`src/rtl/t_group_unpacker.sv`:
```
// -----------------------------------------------------------------------------
// t_group_unpacker
//
// Read-back end of the T/V/F spill path. Replays a previously stored column by
// fetching packed SRAM words through the SRAM controller and unpacking every
// group {t, v[VEF_BIT-2:0], f[VEF_BIT-2:0]} into a t/v/f element stream for
// the PE array feeder. Group 0 of each word sits in the least significant bits.
//
// Ports
//   clk, rst          rising-edge clock, synchronous active-high reset
//   i_start, i_T_size start pulse and element count (accepted only when idle)
//   o_busy, o_done    busy from accepted start through the done cycle; done pulse
//   o_sram_request    one-cycle request for the next packed word
//   i_request_valid   qualifies i_request_data (answers the oldest request)
//   i_request_data    packed word of T_PER_WORD groups
//   o_valid, i_ready  element handshake toward the consumer
//   o_t, o_v, o_f     element fields; v/f get their dropped MSB back as 0
//   o_first, o_last   element index 0 / index T_size-1
// -----------------------------------------------------------------------------
module t_group_unpacker #(
  parameter int VEF_BIT    = 10,
  parameter int T_PER_WORD = 4,
  parameter int MAX_T_LOG  = 16,
  localparam int GRP  = 2 + 2 * (VEF_BIT - 1),
  localparam int WORD = GRP * T_PER_WORD
) (
  input  logic                 clk,
  input  logic                 rst,
  input  logic                 i_start,
  input  logic [MAX_T_LOG-1:0] i_T_size,
  output logic                 o_busy,
  output logic                 o_done,
  output logic                 o_sram_request,
  input  logic                 i_request_valid,
  input  logic [WORD-1:0]      i_request_data,
  output logic                 o_valid,
  input  logic                 i_ready,
  output logic [1:0]           o_t,
  output logic [VEF_BIT-1:0]   o_v,
  output logic [VEF_BIT-1:0]   o_f,
  output logic                 o_first,
  output logic                 o_last
);

  localparam int GIDX_W = (T_PER_WORD > 1) ? $clog2(T_PER_WORD) : 1;
  localparam int SW     = VEF_BIT - 1;

  typedef enum logic [1:0] {IDLE, RUN, DONE} state_e;

  state_e state_q, state_d;

  logic [MAX_T_LOG-1:0] tSize_q;
  logic [MAX_T_LOG-1:0] wordsTotal_q;
  logic [MAX_T_LOG-1:0] wordsReq_q;
  logic [MAX_T_LOG-1:0] loadCnt_q;
  logic                 outstanding_q;
  logic [WORD-1:0]      fifoMem_q [2];
  logic                 wrPtr_q;
  logic                 rdPtr_q;
  logic [1:0]           count_q;
  logic [GIDX_W-1:0]    grpIdx_q;
  logic                 valid_q;
  logic                 first_q;
  logic                 last_q;
  logic [1:0]           t_q;
  logic [SW-1:0]        v_q;
  logic [SW-1:0]        f_q;

  logic           startAcc;
  logic           push;
  logic           load;
  logic           lastLoad;
  logic           pop;
  logic           lastHandshake;
  logic           reqCond;
  logic [GRP-1:0] headGroup;

  // Datapath qualifiers. A response only counts while a request is
  // outstanding, so stray or post-reset responses fall on the floor. Only one
  // request is ever in flight, hence a free FIFO slot is enough to ask again.
  always_comb begin
    startAcc      = (state_q == IDLE) && i_start;
    push          = i_request_valid && outstanding_q;
    lastLoad      = (loadCnt_q == tSize_q - MAX_T_LOG'(1));
    load          = (state_q == RUN) && (count_q != 2'd0) &&
                    (loadCnt_q != tSize_q) && (!valid_q || i_ready);
    pop           = load && (lastLoad || (grpIdx_q == GIDX_W'(T_PER_WORD - 1)));
    lastHandshake = valid_q && i_ready && last_q;
    reqCond       = (state_q == RUN) && (wordsReq_q < wordsTotal_q) &&
                    !outstanding_q && (count_q < 2'd2);
    headGroup     = fifoMem_q[rdPtr_q][int'(grpIdx_q) * GRP +: GRP];
  end

  // State register.
  always_ff @(posedge clk) begin
    if (rst) begin
      state_q <= IDLE;
    end else begin
      state_q <= state_d;
    end
  end

  // Next-state logic. A zero-length replay goes straight to DONE so the
  // caller still sees a done pulse without any SRAM traffic.
  always_comb begin
    state_d = state_q;
    case (state_q)
      IDLE: begin
        if (i_start) begin
          state_d = (i_T_size == '0) ? DONE : RUN;
        end
      end
      RUN: begin
        if (lastHandshake) begin
          state_d = DONE;
        end
      end
      DONE:    state_d = IDLE;
      default: state_d = IDLE;
    endcase
  end

  // State-derived control outputs.
  always_comb begin
    o_busy         = (state_q != IDLE);
    o_done         = (state_q == DONE);
    o_sram_request = reqCond;
  end

  // Request bookkeeping, 2-word FIFO and the registered output stage. The
  // word at the FIFO head is popped when its last group is loaded, or early
  // when the final element of the replay lives in a partial word.
  always_ff @(posedge clk) begin
    if (rst) begin
      tSize_q       <= '0;
      wordsTotal_q  <= '0;
      wordsReq_q    <= '0;
      loadCnt_q     <= '0;
      outstanding_q <= 1'b0;
      for (int i = 0; i < 2; i++) begin
        fifoMem_q[i] <= '0;
      end
      wrPtr_q  <= 1'b0;
      rdPtr_q  <= 1'b0;
      count_q  <= 2'd0;
      grpIdx_q <= '0;
      valid_q  <= 1'b0;
      first_q  <= 1'b0;
      last_q   <= 1'b0;
      t_q      <= '0;
      v_q      <= '0;
      f_q      <= '0;
    end else if (startAcc) begin
      tSize_q       <= i_T_size;
      wordsTotal_q  <= (i_T_size + MAX_T_LOG'(T_PER_WORD - 1)) / MAX_T_LOG'(T_PER_WORD);
      wordsReq_q    <= '0;
      loadCnt_q     <= '0;
      outstanding_q <= 1'b0;
      wrPtr_q       <= 1'b0;
      rdPtr_q       <= 1'b0;
      count_q       <= 2'd0;
      grpIdx_q      <= '0;
      valid_q       <= 1'b0;
    end else begin
      if (reqCond) begin
        wordsReq_q    <= wordsReq_q + MAX_T_LOG'(1);
        outstanding_q <= 1'b1;
      end else if (push) begin
        outstanding_q <= 1'b0;
      end
      if (push) begin
        fifoMem_q[wrPtr_q] <= i_request_data;
        wrPtr_q            <= ~wrPtr_q;
      end
      if (pop) begin
        rdPtr_q <= ~rdPtr_q;
      end
      count_q <= count_q + {1'b0, push} - {1'b0, pop};
      if (load) begin
        valid_q   <= 1'b1;
        t_q       <= headGroup[GRP-1 -: 2];
        v_q       <= headGroup[2*SW-1 -: SW];
        f_q       <= headGroup[SW-1:0];
        first_q   <= (loadCnt_q == '0);
        last_q    <= lastLoad;
        loadCnt_q <= loadCnt_q + MAX_T_LOG'(1);
        grpIdx_q  <= pop ? '0 : grpIdx_q + GIDX_W'(1);
      end else if (valid_q && i_ready) begin
        valid_q <= 1'b0;
      end
    end
  end

  assign o_valid = valid_q;
  assign o_t     = t_q;
  assign o_v     = {1'b0, v_q};
  assign o_f     = {1'b0, f_q};
  assign o_first = first_q;
  assign o_last  = last_q;

endmodule

```
`config.mk`:
```
export PLATFORM = ihp-sg13g2
export DESIGN_NAME = t_group_unpacker
export DESIGN_NICKNAME = d
export VERILOG_FILES = /design/src/rtl/t_group_unpacker.sv
export SDC_FILE = /design/constraint.sdc
export NUM_CORES = 1
export LEC_CHECK = 0
export BUFFER_PORTS_ARGS = -buffer_cell sg13g2_buf_2
export CAP_MARGIN = 0
export CORE_MARGIN = 35
export CORE_UTILIZATION = 50
export CTS_CLUSTER_DIAMETER = 50
export DETAILED_ROUTE_END_ITERATION = 10
export PLACE_DENSITY = 0.82
export SLEW_MARGIN = 0
export SYNTH_ARGS = -nofsm -noshare
export SYNTH_HDL_FRONTEND = slang
export SYNTH_SLANG_ARGS = --single-unit
```
`constraint.sdc`:
```
create_clock -name clk -period 3.15 [get_ports clk]
set_clock_uncertainty 0.2 [all_clocks]
set_input_delay 0.315 -clock clk [delete_from_list [all_inputs] [get_ports clk]]
set_output_delay 0.315 -clock clk [all_outputs]
set_load 0.02 [all_outputs]
```
==> results.md, run 1 <==
- The cell with the biggest individual delay on the critical path is sg13g2_nand4_1.
- The die area is about 84000 um2.
- The final layout contains 2100 nets.
- Measured against its own limit, the worst slew margin works out to ~84%.
- The area overhead of the layout relative to synthesis is 27.2%.
- The worst register-to-register path begins at tSize_q[0].
- Clock-pin slew was measured on the worst setup and hold paths at roughly 0.030 ns.
- Traced cell by cell, the critical path runs through nor4_2 -> nand4_1 -> or3_1 -> a221oi_1 -> and4_2 -> a22oi_1 -> or3_1 -> a21oi_1.
- The worst slack at placement is between 0.9 and 1 ns.
- The iteration-0 DRC count of the detailed router is 724.
- The multiplexer share of the synthesized area is under 10%.
- Once detailed placement completed, the half-perimeter wirelength came to just under 40 mm.
- The signal arrival time at the worst endpoint is between 2 and 2.5 ns.
- In this run, CTS created clock tree buffers numbering 49.
- The later-pin clock latency in the skew report is 0.31 ns.
- The cell leakage power is ~1200 nW.
- After detailed routing, the number of remaining DRC violations is 0.
- The per-cell via count in the routed design is approximately 5.7.
- The final number of setup-violating endpoints is 0.
- The core region is 47500 um2.
- The internal power of the cells totals ~7 mW.
- The initial antenna violation count is 0.
- The number of cells produced by synthesis is ~1500.
- Along the worst path, the maximum fanout reaches 8.
- The TritonCTS clock tree is done.
- The flow inserted 0 tap cells.
- The total of fill cells in the finished design is about 2300.
- The type of the worst setup path is reg -> reg.
- The worst hold path terminates at tSize_q[10].
- The global placer's final weighted congestion is approximately 0.53.
- The remaining global-route overflow is 0.
- The sequential-to-total area share from yosys stat is between 50% and 60%.
- CTS built an H-tree with a depth of 3.
- Counting along the longest clock path gives a buffer depth of 3.
- The final count of hold timing violations was 0.
- The number of slew-limit violations in the final report is 0.
- The path class of the tightest hold or removal check is in -> reg.
- The routed wire length is roughly 54 mm.
- After detailed routing, the average wire length per cell comes to around 27 um.
- Summing over every cut layer, the via total after detailed routing is 11621.
- The achievable frequency is 430 MHz.
- STA classifies the critical path endpoint as a register.
- At the pin with the least slew margin, the transition time is 0.407 ns.
- The worst path buffer plus inverter count is 0.
- The worst hold margin is between 0.02 and 0.025 ns.
- The synthesized area per cell is 16.5 um2.
- Of the available clock period, the critical path in the final layout requires about three quarters.
- The effective utilization at floorplan is 51.2%.
- The floorplan has 57 rows.
- The fraction of power spent switching nets is ~17%.
- For the final routed database, the setup TNS stands at 0 ns.
- The number of clock sinks seen by CTS is ~260.
- For this run, the slowest stage of the critical path takes about 0.37 ns.
- The maximum number of pins on one net before global-route repair is 9.
- The vertical die dimension is slightly below 300 um.
- The setup slack on the worst flop-to-flop path is between 0.8 and 0.9 ns.
- The power share of the combinational group is 5.3%.
- The number of hold buffers added after CTS was 85.
- The peak supply drop is 0.00898 V.
- The routed design could run at a clock period as short as around 2.3 ns.
- The power per cell area is around 270 nW/um2.
- Among the stages of the critical path, the cell type that occurs most often is sg13g2_or3_1.
- The worst setup path is launched from a register.
- The total number of yosys warnings is 1.
- The number of antenna diodes in the final layout is 0.
- The hold path depth is 3.
- The remaining antenna violation count after routing is 0.
- For this design the total switching power over the nets is between 1 and 1.5 mW.
- The tool flagged a number of max-cap violations equal to 0.
- The mapped netlist covers 24300 um2.
- The global-route usage over all layers is roughly 8.1%.
- The startpoint of the tightest hold check path is i_T_size[10].
- On the critical path the largest part of the delay comes from simple AND/OR/NAND/NOR gates.
- For the worst setup path, the data required time is around 3.1 ns.
- The number of global-route vias before repair is around 12000.
- The fraction of final layout cells sized beyond drive strength 1 is 9.84%.
- In this run, the clock network consumes about 40% of the power.
- The first-pass detailed-route iteration total is 6.
- between 100 and 150 I/O pins were placed.
- The synthesized netlist devotes 11.3% of its cell area to compound gates.
- The number of max-fanout violations in the final report is 0.
- The global-route wire length before repair is 82.2 mm.
- The count of buffers added on input and output ports is 126.
- Of the total synthesized cell area, the portion taken by AND, OR, NAND and NOR gates is between 20% and 30%.
- Setup repair after global routing left no endpoint under its margin.
- Summing the areas of all xor and xnor instances in the mapped netlist gives between 2 and 3% of the synthesized area.
- The buffer count from post-CTS setup fixing is 0.
- Clock tree synthesis selected as its root buffer the cell sg13g2_buf_8.
- The flow ran to the end, and the final reports show no timing, DRC or antenna violations.
- The overall die width is slightly below 300 um.
- The dominant combinational cell family by area after synthesis is simple AND/OR/NAND/NOR gates.
- The number of cells upsized or downsized after cts is 0.
- The length in cells of the worst reg-to-reg path is 8.
- The relative contribution of sequential cells to total power is 53.6%.
- The synthesized flop and latch total is ~260.
- The unique cell type count in the Yosys netlist is 36.
- In the post-route analysis, the smallest setup slack over all paths is 0.825 ns.
## per-layer routing
metal	part of all wire, %	track usage (%)	up-vias	wire, um
Metal4	4.2	0.289	0	2270
Metal3	41	12.0	317	22100
Metal5	0	0	-	0
Metal2	55	21.2	5296	29300
Metal1	-	-	6008	-
## cell usage in the layout, fill, tap and decap left out, types with 33 or more instances in the layout
cell	instances
sg13g2_buf_2	127
sg13g2_mux4_1	40
sg13g2_tiehi	255
sg13g2_dfrbpq_1	255
sg13g2_nand2_1	390
sg13g2_nor2_1	108
sg13g2_o21ai_1	195
sg13g2_buf_1	137
sg13g2_inv_1	33
sg13g2_buf_16	44
sg13g2_dlygate4sd3_1	86
sg13g2_a21oi_1	89
sg13g2_nor2b_1	35
## synth_stat cells, drive strengths merged
library cell / number / area share (%)
tiehi: 1 / 0.030
dfrbpq: 255 / 51
a21oi: 89 / 3.3
tielo: 1 / 0.030
nand4: 16 / 0.72
nand3: 17 / 0.63
and4: 2 / 0.13
and3: 3 / 0.16
mux4: 40 / 6.3
nor2: 108 / 3.2
or4: 4 / 0.24
nand2: 390 / 12
a21o: 5 / 0.26
nand2b: 16 / 0.60
and2: 20 / 0.75
a221oi: 5 / 0.30
xnor2: 25 / 1.5
nor2b: 35 / 1.3
a22oi: 4 / 0.18
xor2: 19 / 1.1
nand3b: 7 / 0.37
inv: 26 / 0.58
o21ai: 195 / 7.3
or2: 3 / 0.12
nor4: 17 / 0.85
nor3: 19 / 0.71
buf: 128 / 5.1
or3: 10 / 0.52
mux2: 10 / 0.75
## worst max path at each step
stage / from / endpoint / slack [ns] / depth (start not counted)
2_1_floorplan: tSize_q[0] / count_q[0] / 1.22 / 11
3_3_place_gp: tSize_q[0] / count_q[0] / 1.08 / 8
3_5_place_dp: tSize_q[0] / register / 0.92 / 8
4_1_cts: state_q[0] / o_sram_request / 0.83 / 7
5_1_grt: state_q[0] / o_sram_request / 0.65 / 7
6_report: tSize_q[0] / register / 0.82 / 8
## kinds of logic after synthesis
group           after synthesis
mux                          50
flops                       255
buf+inv                     154
compound gates              298
simple gates                667
other cells                   2
xor+xnor                     44
## registers in the layout, indices dropped and copies added, names as in the netlist, 2 cells and up, named ones only
name          flops
wordsReq_q       16
grpIdx_q          2
wordsTotal_q     14
tSize_q          16
loadCnt_q        16
v_q               9
state_q           2
f_q               9
o_t               2
fifoMem_q       160
count_q           2
## worst register-to-register path: stages (launching register included)
cell,delay (ns)
sg13g2_dfrbpq_1,0.25
sg13g2_nor4_2,0.34
sg13g2_nand4_1,0.37
sg13g2_or3_1,0.22
sg13g2_a221oi_1,0.18
sg13g2_and4_2,0.23
sg13g2_a22oi_1,0.14
sg13g2_or3_1,0.19
sg13g2_a21oi_1,0.08
## layout make-up
type	count	area, um2	share of cell area [%]
Clock buffer	57	2300	7.44
Sequential cell	255	12500	40.4
Clock inverter	17	122	0.393
Tie cell	257	1870	6.03
Multi-Input combinational cell	1059	10400	33.8
Timing Repair Buffer	351	3570	11.5
Inverter	26	142	0.458
## metrics by stage
stage	util, %	instance area, um2	power (mW)	instances
after global routing	65.1	30900	8.61	2022
after CTS	65.1	30900	8.40	2021
after detailed placement	57.1	27100	4.91	1862
after global placement	57.1	27100	4.89	1862
after floorplan	-	26200	4.79	1725
final	65.1	30900	8.41	2022
## power by group through the flow
| stage | logic, mW | registers (mW) | clock network, mW |
|---|---|---|---|
| 6_report | 0.449 | 4.51 | 3.46 |
| 5_1_grt | 0.496 | 4.51 | 3.60 |
| 4_1_cts | 0.434 | 4.51 | 3.46 |
| 3_5_place_dp | 0.363 | 4.54 | 0 |
| 3_3_place_gp | 0.351 | 4.54 | 0 |
| 2_1_floorplan | 0.261 | 4.53 | 0 |
(Power assumes the default switching activity.)
==> run 2: changes to the inputs <==
==> constraint.sdc (replaced) <==
create_clock -name clk -period 2.14 [get_ports clk]
set_clock_uncertainty 0.2 [all_clocks]
set_input_delay 0.214 -clock clk [delete_from_list [all_inputs] [get_ports clk]]
set_output_delay 0.214 -clock clk [all_outputs]
set_load 0.02 [all_outputs]
==> results.md, run 2 (synthesis results as in run 1) <==
- The flow ran to the end, and the final reports show no timing, DRC or antenna violations.
- The total negative slack is 0 ns.
- The overall die width is about 290 um.
- The achievable frequency is around 490 MHz.
- For this design the ratio of total power to cell area is a little over 400 nW/um2.
- After detailed routing, the wire length on Metal2 is slightly below 30 mm.
- The critical path contains buffers and inverters numbering 6 combined.
- After detailed routing, the average wire length per cell comes to 26.1 um.
- The cell with the biggest individual delay on the critical path is sg13g2_dlygate4sd3_1.
- The signal arrival time at the worst endpoint is between 2 and 2.5 ns.
- The number of antenna diodes in the final layout is 0.
- The final number of setup-violating endpoints is 0.
- The number of slew-limit violations in the final report came to 0.
- In the layout the commonest cells are sg13g2_nand2_1 (389), sg13g2_dfrbpq_1 (255), sg13g2_tiehi (255).
- The post-route clock period utilization is a little over nine tenths.
- The maximum buffer depth of the clock tree is 3.
- The total overflow left after global routing is 0.
- The per-cell via count in the routed design is 5.66.
- Row generation in the floorplan step produced 57 rows.
- The tightest slew margin relative to the limit is a little under nine tenths.
- The setup slack on the worst flop-to-flop path is approximately 0.13 ns.
- Hold is met by ~0.077 ns.
- The sum of Metal4 wire segment lengths after detailed routing is between 2 and 2.5 mm.
- The remaining routing DRC violations is 0.
- Once the floorplan was initialized, standard cells occupied 51.2% of the core.
- The max-cap violation count is 0.
- Routability-driven placement finished with a final weighted congestion of 0.522.
- The count of vias placed by the detailed router is 11703.
- For this run, the detailed router's first-pass iteration total came to 4.
- For this run, the total global-route usage over all layers was measured as under 10%.
- The routed wire length is between 50 and 60 mm.
- The die covers roughly 84000 um2.
- The critical path in this run is classified as in -> reg.
- The critical path goes through dlygate4sd3_1 -> buf_2 -> inv_1 -> nand2_2 -> nor3_1 -> buf_8 -> buf_1 -> buf_1 -> nand2_1 -> o21ai_1.
- The register with the most flip-flops in the layout has 160 of them.
- The worst hold path belongs to the class reg -> reg.
- The startpoint of the tightest hold check path is wordsReq_q[15].
- The most common cell after layout, fill and taps aside is sg13g2_nand2_1.
- The highest routing layer actually used is Metal5.
- The area overhead of the layout relative to synthesis is 30.7%.
- The peak per-stage delay on the critical path is roughly 0.4 ns.
- STA classifies the critical path endpoint as a register.
- The TritonCTS clock tree is done.
- The tap cell count is 0.
- In this run the critical register-to-register path is launched from tSize_q[0].
- From bottom edge to top edge, the die measures 291 um.
- The iteration-0 DRC count of the detailed router is slightly below 700.
- The first global-routing pass estimated 81.4 mm of wire.
- Of all nets on the critical path, the largest fanout is 8.
- Counting buffers and inverters, the worst setup path is 10 cells deep.
- The peak supply drop is a little under 0.009 V.
- The core box area is between 40000 and 50000 um2.
- The cell leakage power is 1210 nW.
- For the pin with the worst max-slew slack, the measured transition is about 0.36 ns.
- The number of max-fanout violations in the final report is 0.
- The clock transition time at the flip-flop clock pins of the worst setup and hold paths is approximately 0.03 ns.
- STA puts the critical path data required time at between 2 and 2.5 ns.
- The Metal3 wire length is ~22 mm.
- The core occupancy in the finished layout is ~67%.
- The tree built by TritonCTS fans out to 255 sinks.
- Among the stages of the critical path, the cell type that occurs most often is sg13g2_buf_1.
- STA classifies the critical path startpoint as an input port.
- After detailed placement, the design holds a cell count of around 1900.
- The net count of the finished layout is 2137.
- The register name with the most flops is fifoMem_q.
- The post-DP HPWL is around 40 mm.
- For the worst flop-to-flop path, the logic depth is 10.
- Setup repair after global routing left no endpoint under its margin.
- Among cell families on the critical path, the largest total delay comes from buffers and inverters.
- The post-route minimum period is 2.04 ns.
- Along the worst hold path, the cell count comes to 1.
- The fraction of final layout cells sized beyond drive strength 1 is approximately 11%.
- For the worst-skew pair, the clock arrives at the later sink with an insertion delay of 0.32 ns.
- The count of port buffers added during placement is roughly 130.
- The filler-free cell count of the finished design is roughly 2100.
- The number of ports placed on the die boundary is around 130.
- The clock tree synthesis step divided the H-tree into 3 levels.
- The library cell used as clock root buffer is sg13g2_buf_8.
- The final count of hold timing violations is 0.
- The number of global-route vias before repair is about 12000.
- The remaining antenna violation count after routing is 0.
- The maximum number of pins on one net before global-route repair is 9.
- The initial antenna violation count is 0.
- The path with the worst hold slack has its endpoint at wordsReq_q[15].
- The number of buffers inserted during clock tree synthesis is 50.
==> run 2: cell count changes in the layout (fill, tap and decap cells not counted), sizes merged <==
cell and delta:
buf +32, dlygate4sd3 +14
==> run 2: worst reg2reg max path, delay by kind of cell, from the launching register on <==
kind                   cells  stage delay, ns
AND/OR/NAND/NOR            4            0.64
AO/OA/AOI/OAI              3            0.36
buffers and inverters      2            0.30
flip-flops                 1            0.25
multiplexers               1            0.14
==> run 2: cell type report <==
cell class,count,area (um2)
Sequential cell,255,12500
Tie cell,257,1870
Clock buffer,67,2670
Multi-Input combinational cell,1059,10500
Inverter,26,143
Clock inverter,17,129
Timing Repair Buffer,387,4020
Fill cell,2168,15700
==> run 2: power breakdown <==
group	switching (mW)	internal (mW)
Combinational	0.381	0.316
Sequential	0.0539	6.58
Clock	1.73	3.99
Total	2.17	10.9
==> run 2: repair_timing <==
action / in CTS / in global routing
pin swaps: 0 / 3
resized for setup: 3 / 5
endpoints found under the hold margin: 189 / 0
setup buffers: 0 / 5
hold buffers: 100 / 0
setup endpoints to repair: 1 / 40
==> run 2: through the flow <==
step,total power [mW],setup WS (ns),area (um2)
3_3_place_gp,7.20,0.217,27300
5_1_grt,13.3,0.00763,31800
2_1_floorplan,7.05,0.208,26200
4_1_cts,13.0,0.0559,31700
6_report,13.1,0.102,31800
3_5_place_dp,7.22,0.106,27300
==> run 2: layer usage <==
layer,track usage [%],up-vias
Metal4,0.433,3
Metal2,20.5,5281
Metal1,-,6088
Metal3,12.3,331
Metal5,0,-
==> run 2: worst max-delay path by stage <==
stage	startpoint	end	slack (ns)
2_1_floorplan	tSize_q[0]	count_q[0]	0.21
3_5_place_dp	tSize_q[0]	register	0.11
5_1_grt	tSize_q[0]	count_q[0]	0.008
3_3_place_gp	loadCnt_q[6]	v_q[1]	0.22
4_1_cts	wordsReq_q[5]	o_sram_request	0.06
6_report	rst	fifoMem_q[0][52]	0.10
==> run 3: changes to the inputs <==
--- a/config.mk
+++ b/config.mk
@@ -9,9 +9,10 @@
 export CAP_MARGIN = 0
 export CORE_MARGIN = 35
 export CORE_UTILIZATION = 50
+export CTS_BUF_LIST = sg13g2_buf_16
 export CTS_CLUSTER_DIAMETER = 50
 export DETAILED_ROUTE_END_ITERATION = 10
-export PLACE_DENSITY = 0.82
+export PLACE_DENSITY = 0.71
 export SLEW_MARGIN = 0
 export SYNTH_ARGS = -nofsm -noshare
 export SYNTH_HDL_FRONTEND = slang
==> results.md, run 3 (synthesis results as in run 1) <==
- Counting cells, the worst reg-to-reg path comes to 9.
- The vertical die dimension is slightly below 300 um.
- The count of inserted antenna diode cells is 0.
- After detailed routing, the number of remaining DRC violations is 0.
- Measured against its own limit, the worst slew margin works out to about nine tenths.
- Across the VDD grid, the largest voltage drop is 0.0126 V.
- The startpoint of the tightest hold check path is i_request_valid.
- The post-route clock period utilization is between 90% and 100%.
- The TritonCTS clock tree is done.
- Detailed placement finished with a half-perimeter wire length of roughly 38 mm.
- The count of vias placed by the detailed router is 11203.
- The post-layout net count is approximately 2100.
- The most common cell after layout, fill and taps aside is sg13g2_nand2_1.
- For hold timing, the worst endpoint is count_q[1].
- The post-route minimum period is 1.98 ns.
- The effective utilization at floorplan is 51.2%.
- The routed design uses around 1.1 mm of Metal4 wire.
- The first global-routing pass estimated 78.2 mm of wire.
- In this run, CTS created clock tree buffers numbering 50.
- The hold path depth is 4.
- The tap cell count is 0.
- In this run the remaining antenna-violating nets after routing total 0.
- The fraction of final layout cells sized beyond drive strength 1 is about 11%.
- The cell total after placement is ~1900.
- The type of the worst setup path is reg -> reg.
- The number of global-route vias before repair is roughly 12000.
- Ranked by flip-flop count, first place goes to fifoMem_q.
- The number of ports placed on the die boundary is roughly 130.
- The iteration-0 DRC count of the detailed router is 552.
- The setup check on the worst reg-to-reg path leaves a slack of 0.16 ns.
- The number of max-fanout violations in the final report was 0.
- In this run the worst hold path is classified as in -> reg.
- At the end of routability-driven placement, the weighted congestion stood at slightly above 0.5.
- Wires add up to roughly 50 mm.
- For this run, global-route usage on Metal4 was measured as 0.0896%.
- STA classifies the critical path endpoint as a register.
- Summed over all nets, the switching power comes to between 2 and 2.5 mW.
- Compared with the post-synthesis result, the final layout area differs by 30.7%.
- The count of cells in the finished layout, fillers not included, comes to ~2100.
- The power share of the combinational group is under 10%.
- Global routing used under 10% of the available tracks.
- The maximum level of the CTS H-tree is 3.
- The sequential cells in the finished layout cover a total of between 10000 and 15000 um2.
- The Metal2 wire length is 27.7 mm.
- Data arrives at the worst endpoint at approximately 1.9 ns.
- The pre-antenna-repair detailed-routing pass consisted of 5 iterations.
- The relative contribution of sequential cells to total power is about 50%.
- The clock drives approximately 260 sinks.
- The core box area is between 40000 and 50000 um2.
- The internal power is 11.0 mW.
- The final count of hold timing violations is 0.
- The pin slew with the least headroom to its limit is 0.292 ns.
- The core occupancy in the finished layout is between 60% and 70%.
- The total negative slack is 0 ns.
- The clock network accounts for about 44% of the total power.
- The overall die width is about 290 um.
- The number of rows created at floorplan is 57.
- The library cell used as clock root buffer is sg13g2_buf_16.
- During placement, the flow inserted port buffers numbering 126.
- The power per cell area is 414 nW/um2.
- The run finished with clean final reports.
- Setup repair after global routing left no endpoint under its margin.
- The average routed wire per standard cell is 24.3 um.
- The data required time at the worst endpoint is around 2.1 ns.
- The remaining global-route overflow is 0.
- The Metal3 wire length is ~21 mm.
- After filler insertion, the fill cell instance count of the layout stands at approximately 2300.
- The Metal3 capacity usage during global routing is 11.7%.
- Clock-pin slew was measured on the worst setup and hold paths at 0.02 ns.
- STA classifies the critical path startpoint as a register.
- The area taken by multi-input logic gates is roughly 10000 um2.
- The maximum number of pins on one net before global-route repair is 9.
- The achievable frequency is roughly 510 MHz.
- Metal2 is the most crowded layer.
- Summed over all cells, the static leakage comes to between 1000 and 1500 nW.
- The clock reaches the later pin of the worst-skew pair after about 0.27 ns.
- The Metal2 routing resource usage after global routing is about 20%.
- The number of slew-limit violations in the final report is 0.
- The register with the most flip-flops in the layout has between 150 and 200 of them.
- In this run the worst path has a maximum fanout of 8.
- The startpoint identified for the worst register-to-register timing path is tSize_q[0].
- In the layout the commonest cells are sg13g2_nand2_1 (389), sg13g2_dfrbpq_1 (255), sg13g2_tiehi (255).
- The maximum buffer depth of the clock tree is 3.
- Net switching is about 17% of the power.
- The floorplan step defined a die boundary enclosing ~84000 um2.
- The tool flagged a number of max-cap violations equal to 0.
- The per-cell via count in the routed design is ~5.4.
- The initial antenna violation count came to 0.
- The final number of setup-violating endpoints is 0.
-- run 3: cell types whose count changed in the layout (fill, tap and decap cells not counted) --
| cell | previous run | this run |
|---|---|---|
| sg13g2_buf_2 | 137 | 139 |
| sg13g2_buf_8 | 20 | 3 |
| sg13g2_inv_4 | 5 | 9 |
| sg13g2_buf_1 | 146 | 135 |
| sg13g2_dlygate4sd3_1 | 100 | 99 |
| sg13g2_buf_16 | 50 | 59 |
| sg13g2_inv_2 | 6 | 9 |
| sg13g2_inv_1 | 32 | 35 |
-- run 3: metal layers --
layer | up-vias | share of wire [%]
Metal1 | 6066 | -
Metal2 | 4929 | 55
Metal3 | 206 | 42
Metal4 | 2 | 2.3
Metal5 | - | 0.098
-- run 3: critical path, stage by stage (launching register included) --
cell and delay (ns):
sg13g2_dfrbpq_1 0.24, sg13g2_nor4_2 0.20, sg13g2_buf_1 0.18, sg13g2_nand4_1 0.21, sg13g2_mux2_1 0.18, sg13g2_a22oi_1 0.10
sg13g2_nor2_1 0.12, sg13g2_a22oi_1 0.15, sg13g2_or3_1 0.18, sg13g2_a21oi_1 0.09
-- run 3: per-stage QoR --
step	hold WS [ns]	power [mW]	setup WS (ns)	area [um2]
2_1_floorplan	0.0545	7.05	0.208	26200
3_3_place_gp	0.0635	7.21	0.195	27200
3_5_place_dp	0.0664	7.22	0.109	27200
4_1_cts	0.0209	13.2	0.0677	31800
5_1_grt	0.0338	13.5	0.00383	31800
6_report	0.0548	13.2	0.163	31800
-- run 3: how the worst max path moves through the flow --
stage,start,endpoint,slack [ns],cells after the start
after CTS,tSize_q[0],register,0.07,8
after global placement,rst,fifoMem_q[1][10],0.19,9
after floorplan,tSize_q[0],count_q[0],0.21,11
after global routing,loadCnt_q[8],v_q[0],0.004,10
final,tSize_q[0],register,0.16,9
after detailed placement,tSize_q[0],register,0.11,8
-- run 3: repair_timing --
item / CTS / global route
setup endpoints to repair: 1 / 75
setup buffers: 0 / 1
hold endpoints to repair: 183 / 0
resized for setup: 2 / 5
hold buffers: 99 / 0
pin swaps: 0 / 1
-- run 3: power groups by stage --
stage | sequential, mW | combinational (mW) | clock (mW)
final | 6.64 | 0.677 | 5.85
after global placement | 6.69 | 0.525 | 0
after CTS | 6.64 | 0.661 | 5.89
after global routing | 6.64 | 0.754 | 6.08
after detailed placement | 6.69 | 0.536 | 0
after floorplan | 6.66 | 0.384 | 0
-- run 3: cell type report --
| cell class | count | area share [%] |
|---|---|---|
| clock buffers | 59 | 8.42 |
| flip-flops and latches | 255 | 39.3 |
| repair buffers | 377 | 12.4 |
| multi-input cells | 1059 | 32.9 |
| clock inverters | 27 | 0.662 |
| inverters | 26 | 0.451 |
| tie cells | 257 | 5.87 |
